`config.mk`:
```
export PLATFORM = asap7
export DESIGN_NAME = dram_arbiter
export DESIGN_NICKNAME = d
export VERILOG_FILES = /design/src/rtl/dram_arbiter_pkg.sv /design/src/rtl/dram_arbiter_starve_cnt.sv /design/src/rtl/dram_arbiter.sv
export SDC_FILE = /design/constraint.sdc
export NUM_CORES = 1
export LEC_CHECK = 0
export ABC_AREA = 0
export BUFFER_PORTS_ARGS = -buffer_cell BUFx2_ASAP7_75t_R
export CAP_MARGIN = 30
export CORE_MARGIN = 2
export CORE_UTILIZATION = 35
export CORNER = TC
export CTS_BUF_LIST = BUFx4_ASAP7_75t_R
export DETAILED_ROUTE_END_ITERATION = 16
export PLACE_DENSITY = 0.79
export REMOVE_ABC_BUFFERS = 1
export SLEW_MARGIN = 10
export SYNTH_ARGS = -nofsm -noshare
export SYNTH_HDL_FRONTEND = slang
export SYNTH_SLANG_ARGS = --single-unit
```
`constraint.sdc`:
```
# times in ps, capacitances in fF
create_clock -name cpu_clk -period 200 [get_ports cpu_clk]
set_input_delay 30 -clock cpu_clk [delete_from_list [all_inputs] [get_ports cpu_clk]]
set_output_delay 30 -clock cpu_clk [all_outputs]
set_load 2 [all_outputs]
```
`src/rtl/dram_arbiter_pkg.sv`:
```
// Shared definitions for the two-master DRAM arbiter: FSM encodings and default limits.
// The starvation guard is enabled by defining ARB_STARVE_GUARD_EN at compile time.
package dram_arbiter_pkg;

   typedef enum logic {
      ARB_IDLE = 1'b0,
      ARB_RESP = 1'b1
   } arb_state_e;

   localparam int DEF_STARVE_LIMIT = 8;
   localparam int DEF_CNT_W        = 4;

endpackage

```
`src/rtl/dram_arbiter_starve_cnt.sv`:
```
// Saturating count of consecutive denied master-1 cycles; only built when
// ARB_STARVE_GUARD_EN is defined. Clear wins over increment; en_i low holds the count.
module arb_starve_cnt #(
   parameter int CNT_W = 4,
   parameter int LIMIT = 8
) (
   input  logic clk_i,
   input  logic rst_i,
   input  logic en_i,
   input  logic inc_i,
   input  logic clr_i,
   output logic at_limit_o
);

   logic [CNT_W-1:0] cnt_q, cnt_d;

   assign at_limit_o = (cnt_q == CNT_W'(LIMIT));

   always_comb begin
      cnt_d = cnt_q;
      if (en_i) begin
         if (clr_i)
            cnt_d = '0;
         else if (inc_i && !at_limit_o)
            cnt_d = cnt_q + 1'b1;
      end
   end

   always_ff @(posedge clk_i or posedge rst_i) begin
      if (rst_i)
         cnt_q <= '0;
      else
         cnt_q <= cnt_d;
   end

endmodule

```
`src/rtl/dram_arbiter.sv`:
```
// DRAM port arbiter: CPU has absolute priority, master 1 is served in CPU-idle cycles.
// Defining ARB_STARVE_GUARD_EN adds a forced grant that stalls the CPU for one cycle.
module dram_arbiter
   import dram_arbiter_pkg::*;
#(
   parameter int AW           = 14,
   parameter int STARVE_LIMIT = DEF_STARVE_LIMIT,
   parameter int CNT_W        = DEF_CNT_W
) (
   input  logic          cpu_clk,
   input  logic          cpu_rst,
   input  logic          cpu_req,
   input  logic          cpu_we,
   input  logic [31:0]   cpu_addr,
   input  logic [31:0]   cpu_wdata,
   output logic [31:0]   cpu_rdata,
   output logic          cpu_stall,
   input  logic          m1_req,
   input  logic          m1_we,
   input  logic [31:0]   m1_addr,
   input  logic [31:0]   m1_wdata,
   output logic          m1_gnt,
   output logic          m1_rvalid,
   output logic [31:0]   m1_rdata,
   output logic [AW-1:0] dram_a,
   output logic          dram_we,
   output logic [31:0]   dram_d,
   input  logic [31:0]   dram_spo,
   output logic          dbg_state_o
);

   arb_state_e  state_q, state_d;
   logic [31:0] m1_rdata_q, m1_rdata_d;
   logic        idle;
   logic        forced;
   logic        gnt;
   logic        unused_ok;

   assign idle = (state_q == ARB_IDLE);

`ifdef ARB_STARVE_GUARD_EN
   arb_starve_cnt #(
      .CNT_W (CNT_W),
      .LIMIT (STARVE_LIMIT)
   ) u_starve_cnt (
      .clk_i      (cpu_clk),
      .rst_i      (cpu_rst),
      .en_i       (idle),
      .inc_i      (m1_req && cpu_req && !gnt),
      .clr_i      (gnt || !m1_req),
      .at_limit_o (forced)
   );
   // A grant while the CPU is requesting can only be a forced one.
   assign cpu_stall = gnt && cpu_req;
   assign unused_ok = ^{m1_addr[31:AW+2], m1_addr[1:0], cpu_addr[31:AW+2], cpu_addr[1:0]};
`else
   assign forced    = 1'b0;
   assign cpu_stall = 1'b0;
   assign unused_ok = ^{m1_addr[31:AW+2], m1_addr[1:0], cpu_addr[31:AW+2], cpu_addr[1:0],
                        STARVE_LIMIT[0], CNT_W[0]};
`endif

   assign gnt         = !cpu_rst && idle && m1_req && (!cpu_req || forced);
   assign m1_gnt      = gnt;
   assign m1_rvalid   = (state_q == ARB_RESP);
   assign m1_rdata    = m1_rdata_q;
   assign cpu_rdata   = dram_spo;
   assign dbg_state_o = state_q;

   always_comb begin
      dram_a  = cpu_addr[AW+1:2];
      dram_d  = cpu_wdata;
      dram_we = !cpu_rst && cpu_req && cpu_we;
      if (gnt) begin
         dram_a  = m1_addr[AW+1:2];
         dram_d  = m1_wdata;
         dram_we = m1_we;
      end
   end

   // Reads park in RESP for one cycle; writes commit on the grant edge and stay in IDLE.
   always_comb begin
      state_d    = state_q;
      m1_rdata_d = m1_rdata_q;
      case (state_q)
         ARB_IDLE: begin
            if (gnt && !m1_we) begin
               state_d    = ARB_RESP;
               m1_rdata_d = dram_spo;
            end
         end
         ARB_RESP: state_d = ARB_IDLE;
         default:  state_d = ARB_IDLE;
      endcase
   end

   always_ff @(posedge cpu_clk or posedge cpu_rst) begin
      if (cpu_rst) begin
         state_q    <= ARB_IDLE;
         m1_rdata_q <= '0;
      end else begin
         state_q    <= state_d;
         m1_rdata_q <= m1_rdata_d;
      end
   end

endmodule

```
==> results of run 1 <==
path summary, 6_finish.rpt:
path | start | endpoint | slack, ps
setup reg to reg | dbg_state_o | m1_rdata[17] | -39
hold reg to reg | m1_rdata[21] | m1_rdata[21] | 72
hold / removal | cpu_rst | m1_rdata[4] | 10
min in group cpu_clk | dram_spo[10] | m1_rdata[10] | 23
max in group asynchronous | cpu_rst | m1_rdata[30] | 151
setup / recovery | dbg_state_o | dram_d[11] | -90
cell usage in the layout, fill, tap and decap left out:
cell type    count
NOR3x2           1
AO32x1           1
BUFx4            6
OR2x2            1
INVx2            1
NOR2x2           1
BUFx2          197
DFFASRHQNx1     33
BUFx12f          3
NAND2x2          1
BUFx3           42
BUFx6f          20
OR4x1           32
TIELOx1          1
INVx1           34
AO21x2          20
OA21x2          78
TIEHIx1         33
AO21x1          26
area by class of cell:
cell class / count / area [sq um]
repair buffers: 262 / 21.7
clock buffers: 6 / 0.612
flip-flops and latches: 33 / 12.5
clock inverters: 1 / 0.0583
multi-input cells: 161 / 16.3
tie cells: 34 / 1.49
fillers: 527 / 41.3
inverters: 34 / 1.49
well taps: 72 / 2.10
report_power, final:
group | switching (mW) | internal, mW
clock network | 0.0621 | 0.0553
logic | 0.168 | 0.198
registers | 0.0127 | 0.233
total | 0.243 | 0.486
through the flow:
step                setup TNS [ps]  cells  hold WS (ps)
floorplan                   -13100    262          46.4
global placement             -1883    594          72.1
detailed placement           -1967    594          71.6
CTS                          -5007    601          15.2
global route                 -5692    603          11.8
finish                       -4997    603          9.55
state kept, by name, summed over array words and instances (netlist names):
register	cells
dbg_state_o	1
m1_rdata	32
worst max-delay path: stages (launching register included):
cell and delay (ps):
DFFASRHQNx1 72, NAND2x2 29, NOR2x2 26, BUFx6f 30
AO21x2 29, BUFx6f 18
timing repair:
action                     4_1_cts  5_1_grt
cloned                           0        1
gates resized for setup         15       54
setup buffers                    0        1
pin swaps                        0        6
setup endpoints to repair       82       82
logic make-up (layout without fill, tap and decap cells):
logic type | after synthesis | count (layout) | synth area share
AO/OA/AOI/OAI | 125 | 125 | 0.345
buffers and inverters | 97 | 303 | 0.195
flip-flops | 33 | 33 | 0.348
other | 2 | 34 | 0.00243
AND/OR/NAND/NOR | 36 | 36 | 0.110
routing by layer:
metal / GRT usage / vias up
M7: 0 / -
M3: 0.132 / 394
M2: 0.177 / 1945
M4: 0.0707 / 82
M5: 0.0332 / 0
M6: 0 / 0
M1: - / 1411
==> impl_metrics.toml, run 1 <==
[sta]
worst_slack_ps = -89.6
finalCriticalPeriod_ps = 290
relSlewSlack = 0.635
fin_crit_sh = 1.45
fmax_mhz = 3450
final-setup-viol-count = 81
rsz0062_at_grt = "yes"
worst_pin_slew_ps = 117
hold_violations = 0
clock_skew_ps = 2.36
report.final.slew_viol_count = 0

[logic_synthesis]
post_synth.cell_area_avg_sq_um = 0.123
syn-cell-area_sq_um = 35.9
ys_ff_latch = 33
ys_seq_area_frac = 0.348
yosys.area.top_type_share = 0.348
synth_area_leaders = "DFFASRHQNx1 35%, OA21x2 22%, BUFx2 9.9%"
synth_warnings = 1
synthCells = 293
synthTopCellsByCount = "78 x OA21x2, 49 x BUFx2, 34 x INVx1, 33 x DFFASRHQNx1, 32 x OR4x1"
synth_async_sr_flop_share = 1.00
yosysMostFrequentCell = "OA21x2"
synthFlopType = "DFFASRHQNx1"
synth_cell_type_count = 18
synth_top_cell_by_area = "DFFASRHQNx1"

[routing]
drtPass1Iterations = 3
vias = 3832
ant_nets = 0
viasPerCell = 6.35
wl_m4_um = 316
drc = 0
drtIter0Drc = 58
wirelength_mm = 1.48
dr.max_layer_used = "M5"
wl_m2_um = 525
m3_length_um = 539
wl_per_cell_um = 2.46

[global_route]
grt_pass1_wl_mm = 2.09
grt_usage = 0.0826
grt_max_degree = 38
grt_pass1_vias = 3500
grt.overflow.total = 0

[pwr]
power_mw = 0.729
p_leak_nw = 46.1
peakVddDrop_v = 0.00475
powerDensity_mw_per_mm2 = 12900

[setup_path]
cp-end-kind = "primary output"
start_kind = "flop"
rr_worst_depth = 5
worst_ep_arrival_time_ps = 260
crit_required_ps = 170
critPathKind = "flop to primary output"
worst-path-max-fanout = 19

[cts]
cts_made_buffers = 5
cts_hold_buf = 0
insertion_delay_ps = 53
clk_path_buf_depth = 2
cts_tree = "built"
path_clk_slew_ps = 20
clock-sinks = 33
h-tree-depth = 2
cts-root-buf = "BUFx4"

[placed_design]
portBuffers = 243
dpl_worst_slack_ps = -29.0
placed_area_sq_um = 53.6
dp.final_hpwl_mm = 1.27
place_congestion = 0.549

[floorplan]
placeableCoreArea_sq_um = 97.6
num_rows = 36
fp.dieH_um = 14.1
die_w_um = 14.1
fp.dieArea_sq_um = 200
ios = 281
start_util = 0.368

[status]
violations = "negative setup slack"
status = "finished, violations left"

[min_path]
hp-class = "input pin to async pin"

[final_layout]
final_util = 0.577
final_area_sq_um = 56.3
drive_gt1_frac = 0.699
fin_nets = 697
area_delta_synth_final_pct = 56.7
diodes = 0

[job]
drv_cap = 0
(Power assumes the default switching activity.)
==> inputs of run 2 (changes only) <==
--- a/config.mk
+++ b/config.mk
@@ -9,11 +9,11 @@
 export BUFFER_PORTS_ARGS = -buffer_cell BUFx2_ASAP7_75t_R
 export CAP_MARGIN = 30
 export CORE_MARGIN = 2
-export CORE_UTILIZATION = 35
+export CORE_UTILIZATION = 42
 export CORNER = TC
 export CTS_BUF_LIST = BUFx4_ASAP7_75t_R
 export DETAILED_ROUTE_END_ITERATION = 16
-export PLACE_DENSITY = 0.79
+export PLACE_DENSITY = 0.89
 export REMOVE_ABC_BUFFERS = 1
 export SLEW_MARGIN = 10
 export SYNTH_ARGS = -nofsm -noshare
==> constraint.sdc (replaced) <==
# times in ps, capacitances in fF
create_clock -name cpu_clk -period 350 [get_ports cpu_clk]
set_input_delay 52.5 -clock cpu_clk [delete_from_list [all_inputs] [get_ports cpu_clk]]
set_output_delay 52.5 -clock cpu_clk [all_outputs]
set_load 2 [all_outputs]
==> run 2 against run 1 <==
Compared with the run above:
- the run now ends clean
- via count decreased by 0.94%
- clock-buffer cell count shrank 1
- combinational power is 46% lower
- sequential power fell by 43%
- cell area decreased by 5.9%
- largest cell class unchanged
- power is 44% lower
- global-route usage up 1.2 points
- first-iteration DRC count rose by 34%
- cell count is 2.8% lower
- largest power group unchanged
- sequential share of layout area is 1.4 points higher
==> impl_metrics.toml, run 2 (same netlist as run 1, synthesis figures left out) <==
[sta]
hold_violations = 0
worst_slack_ps = 15.4
relSlewSlack = 0.557
final-setup-viol-count = 0
finalCriticalPeriod_ps = 335
worst_pin_slew_ps = 142
clock_skew_ps = 2.79
rsz0062_at_grt = "no"
report.final.slew_viol_count = 0
fin_crit_sh = 0.956
fmax_mhz = 2990

[routing]
wl_per_cell_um = 2.46
wl_m2_um = 492
drc = 0
wl_m4_um = 291
ant_nets = 0
drtIter0Drc = 78
drtPass1Iterations = 4
viasPerCell = 6.48
m3_length_um = 546
vias = 3796
wirelength_mm = 1.44

[pwr]
p_seq_frac = 0.345
powerDensity_mw_per_mm2 = 7660
p_leak_nw = 39.8
netSwitchingFraction = 0.351
peakVddDrop_v = 0.00184
pwr-share-comb = 0.484
internal-power_mw = 0.264
power.switching_mw = 0.143
p_clk_frac = 0.172

[setup_path]
worst-path-max-fanout = 79
r2r_setup_slack_ps = 55
crit_cells = 5
start_kind = "flop"
crit_required_ps = 298
worst-path-buf-inv = 2
worst_ep_arrival_time_ps = 282
slowest_stage = "DFFASRHQNx1"
rr_worst_depth = 4
r2r-start = "dbg_state_o"
cp_slowest_stage_delay_ps = 71
cpLargestDelayFamily = "flip-flops"
r2r-end = "m1_rdata[11]"
cp-end-kind = "primary output"
crit_chain = "NAND2x2 -> BUFx12f -> OA21x2 -> AO21x1 -> BUFx2"
critPathKind = "flop to primary output"

[placed_design]
place_inst = 576
dp.final_hpwl_mm = 1.19
portBuffers = 243
dpl_worst_slack_ps = 53.3
place_congestion = 0.557

[cts]
path_clk_slew_ps = 23
cts-root-buf = "BUFx4"
clock-sinks = 33
cts_made_buffers = 5
insertion_delay_ps = 54
cts_tree = "built"
h-tree-depth = 2
clk_path_buf_depth = 2

[floorplan]
fp.dieH_um = 13.3
die_w_um = 13.3
start_util = 0.439
fp.dieArea_sq_um = 176
num_rows = 33
ios = 281
placeableCoreArea_sq_um = 81.8

[min_path]
hp-class = "input pin to async pin"

[final_layout]
largest_register_ff_count = 32
drive_gt1_frac = 0.692
fin_nets = 685
final_common_cell = "BUFx2"
final_cell_mix = "243 x BUFx2, 78 x OA21x2, 34 x INVx1"
num-fill-cells = 455
diodes = 0
stdcell_count = 586
area_delta_synth_final_pct = 47.5

[global_route]
grt_max_degree = 80
grt.overflow.total = 0
grt_pass1_wl_mm = 2.14
grt_pass1_vias = 3560
grt_usage = 0.0949

[status]
status = "completed"

[job]
drv_cap = 0
## run 2: cell types whose count changed in the layout (fill, tap and decap cells not counted), sizes merged
cell | before | now
BUF | 268 | 255
INV | 35 | 37
## run 2: tightest hold or removal path, cell delays in order
cell,delay (ps)
BUFx2,16
INVx1,9
BUFx3,46
## run 2: area by class of cell
cell class,count,area (sq um),share of cell area
repair buffers,250,18.6,0.350
multi-input cells,161,16.3,0.308
flip-flops and latches,33,12.5,0.236
well taps,66,1.92,0.0363
inverters,34,1.49,0.0280
tie cells,34,1.49,0.0280
clock buffers,5,0.510,0.00962
clock inverters,3,0.219,0.00412
## run 2: timing repair
action	4_1_cts	5_1_grt
hold endpoints to repair	0	0
setup endpoints to repair	0	24
gates resized for setup	0	3
hold buffers	0	0
setup buffers	0	2
## run 2: worst max-delay path by stage
stage | startpoint | end | slack, ps
after floorplan | dbg_state_o | dram_we | -66
after global placement | cpu_req | m1_rdata[17] | 53
after detailed placement | cpu_req | m1_rdata[9] | 53
after CTS | dbg_state_o | dram_d[9] | 5
after global routing | dbg_state_o | dram_d[9] | 6
final | dbg_state_o | dram_d[8] | 15
## run 2: metrics by stage
step           TNS (ps)  hold WS [ps]  area (sq um)  power (mW)  utilization
2_1_floorplan     -2399          68.9          31.8       0.245            -
3_3_place_gp          0          72.1          52.0       0.337        0.636
3_5_place_dp          0          72.2          52.0       0.339        0.636
4_1_cts               0          36.8          52.7       0.407        0.645
5_1_grt               0          37.3          53.0       0.422        0.648
6_report              0          34.0          53.0       0.406        0.648
## run 2: layer usage
layer / vias up / GRT usage / part of all wire
M1: 1388 / - / -
M2: 1900 / 0.196 / 0.34
M3: 412 / 0.151 / 0.38
M4: 94 / 0.0833 / 0.20
M5: 2 / 0.0451 / 0.077
M6: 0 / 0 / 0
M7: - / 0 / 0
## run 2: power groups by stage
stage                     Sequential, mW  Clock, mW  Combinational, mW
after detailed placement           0.143          0              0.196
after global placement             0.143          0              0.195
final                              0.140     0.0697              0.196
after CTS                          0.140     0.0699              0.197
after global routing               0.141     0.0738              0.207
after floorplan                    0.142          0              0.103
==> inputs of run 3 (changes only) <==
--- a/config.mk
+++ b/config.mk
@@ -8,12 +8,14 @@
 export ABC_AREA = 0
 export BUFFER_PORTS_ARGS = -buffer_cell BUFx2_ASAP7_75t_R
 export CAP_MARGIN = 30
+export CELL_PAD_IN_SITES_DETAIL_PLACEMENT = 1
+export CELL_PAD_IN_SITES_GLOBAL_PLACEMENT = 1
 export CORE_MARGIN = 2
-export CORE_UTILIZATION = 42
+export CORE_UTILIZATION = 28
 export CORNER = TC
 export CTS_BUF_LIST = BUFx4_ASAP7_75t_R
 export DETAILED_ROUTE_END_ITERATION = 16
-export PLACE_DENSITY = 0.89
+export PLACE_DENSITY = 0.88
 export REMOVE_ABC_BUFFERS = 1
 export SLEW_MARGIN = 10
 export SYNTH_ARGS = -nofsm -noshare
==> run 3 against run 2 <==
Compared with the run above:
- power is essentially flat
- die area is 34% higher
- sequential share of layout area is 0.18 points lower
- sequential cell count stayed put
- combinational power is essentially flat
==> impl_metrics.toml, run 3 (same netlist as run 1, synthesis figures left out) <==
[status]
status = "completed"

[floorplan]
num_rows = 41
fp.dieH_um = 15.3
die_w_um = 15.3
fp.dieArea_sq_um = 235
start_util = 0.289
ios = 281
placeableCoreArea_sq_um = 124

[routing]
drtIter0Drc = 95
wirelength_mm = 1.54
viasPerCell = 6.37
drtPass1Iterations = 4
vias = 3835
wl_per_cell_um = 2.55
ant_nets = 0
drc = 0

[global_route]
grt.overflow.total = 0
grt_pass1_vias = 3623
grt_max_degree = 50
grt.busiest_layer = "M2"
grt_use_m3 = 0.123
m2_usage = 0.155
grt_pass1_wl_mm = 2.18
grt_use_m4 = 0.0624
grt_usage = 0.0741

[final_layout]
largest_register_ff_count = 32
final_cell_mix = "243 x BUFx2, 78 x OA21x2, 34 x INVx1"
diodes = 0
num-fill-cells = 928
final_area_sq_um = 53.4
final_common_cell = "BUFx2"
fin_nets = 685
area_delta_synth_final_pct = 48.7
stdcell_count = 602
final_util = 0.430
drive_gt1_frac = 0.692

[sta]
fin_crit_sh = 0.956
hold_violations = 0
rsz0062_at_grt = "no"
tns_ps = 0
fmax_mhz = 2990
worst_slack_ps = 15.2
report.final.slew_viol_count = 0
relSlewSlack = 0.573
final-setup-viol-count = 0
finalCriticalPeriod_ps = 335
worst_pin_slew_ps = 137
hold_slack_ps = 33.5
clock_skew_ps = 2.39

[placed_design]
portBuffers = 243
placed_area_sq_um = 52.7
place_congestion = 0.559
dp.final_hpwl_mm = 1.28
place_inst = 594
dpl_worst_slack_ps = 41.5

[setup_path]
critPathKind = "flop to primary output"
rr_worst_depth = 4
start_kind = "flop"
r2r-start = "dbg_state_o"
worst-path-max-fanout = 49
worst_ep_arrival_time_ps = 282
cp-end-kind = "primary output"
r2r-end = "m1_rdata[16]"
r2r_setup_slack_ps = 58
crit_required_ps = 298

[job]
drv_cap = 0

[cts]
path_clk_slew_ps = 19
insertion_delay_ps = 54
cts_resized = 0
cts_hold_buf = 0
clk_path_buf_depth = 2
clock-sinks = 33
cts_made_buffers = 5
cts-root-buf = "BUFx4"
h-tree-depth = 2
cts_tree = "built"
cts_setup_buffers = 0

[pwr]
peakVddDrop_v = 0.00275
powerDensity_mw_per_mm2 = 7610
p_leak_nw = 39.6
power_mw = 0.407

[min_path]
hp-class = "input pin to async pin"
==> run 3: cell count changes in the layout (fill, tap and decap cells not counted) <==
cell / previous run / this run
INVx3: 1 / 0
BUFx6f: 1 / 3
INVx4: 1 / 0
INVx2: 1 / 2
BUFx3: 5 / 4
BUFx12f: 1 / 0
BUFx4: 5 / 6
==> run 3: power breakdown <==
group	internal (mW)	switching, mW
clock network	0.0322	0.0370
registers	0.133	0.00705
logic	0.102	0.0955
==> run 3: cell type report <==
| cell class | count | area, sq um | area share |
|---|---|---|---|
| clock buffers | 6 | 0.612 | 0.0115 |
| clock inverters | 2 | 0.117 | 0.00218 |
| inverters | 34 | 1.49 | 0.0278 |
| flip-flops and latches | 33 | 12.5 | 0.234 |
| repair buffers | 250 | 18.5 | 0.346 |
| well taps | 82 | 2.39 | 0.0447 |
| multi-input cells | 161 | 16.3 | 0.306 |
| tie cells | 34 | 1.49 | 0.0278 |
==> run 3: critical path, cell delays in order (launching register included) <==
cell and delay (ps):
DFFASRHQNx1 70, NAND2x2 27, BUFx6f 35, OA21x2 36, AO21x1 15, BUFx2 23
==> run 3: layer usage <==
layer  part of all wire  vias up  routed length, um
M1                    -     1388                  -
M2                 0.36     1979                555
M3                 0.37      375                574
M4                 0.19       91                296
M5                0.072        2                110
M6                    0        0                  0
M7                    0        -                  0
==> run 3: how the worst max path moves through the flow <==
stage                start           end  slack [ps]  cells after the start
3_5_place_dp       cpu_rst  m1_rdata[16]          41                      5
5_1_grt        dbg_state_o    dram_d[20]           5                      5
4_1_cts        dbg_state_o     dram_d[6]          17                      5
6_report       dbg_state_o     dram_a[6]          15                      5
2_1_floorplan  dbg_state_o       dram_we         -66                      3
3_3_place_gp       cpu_req  m1_rdata[28]          45                      5
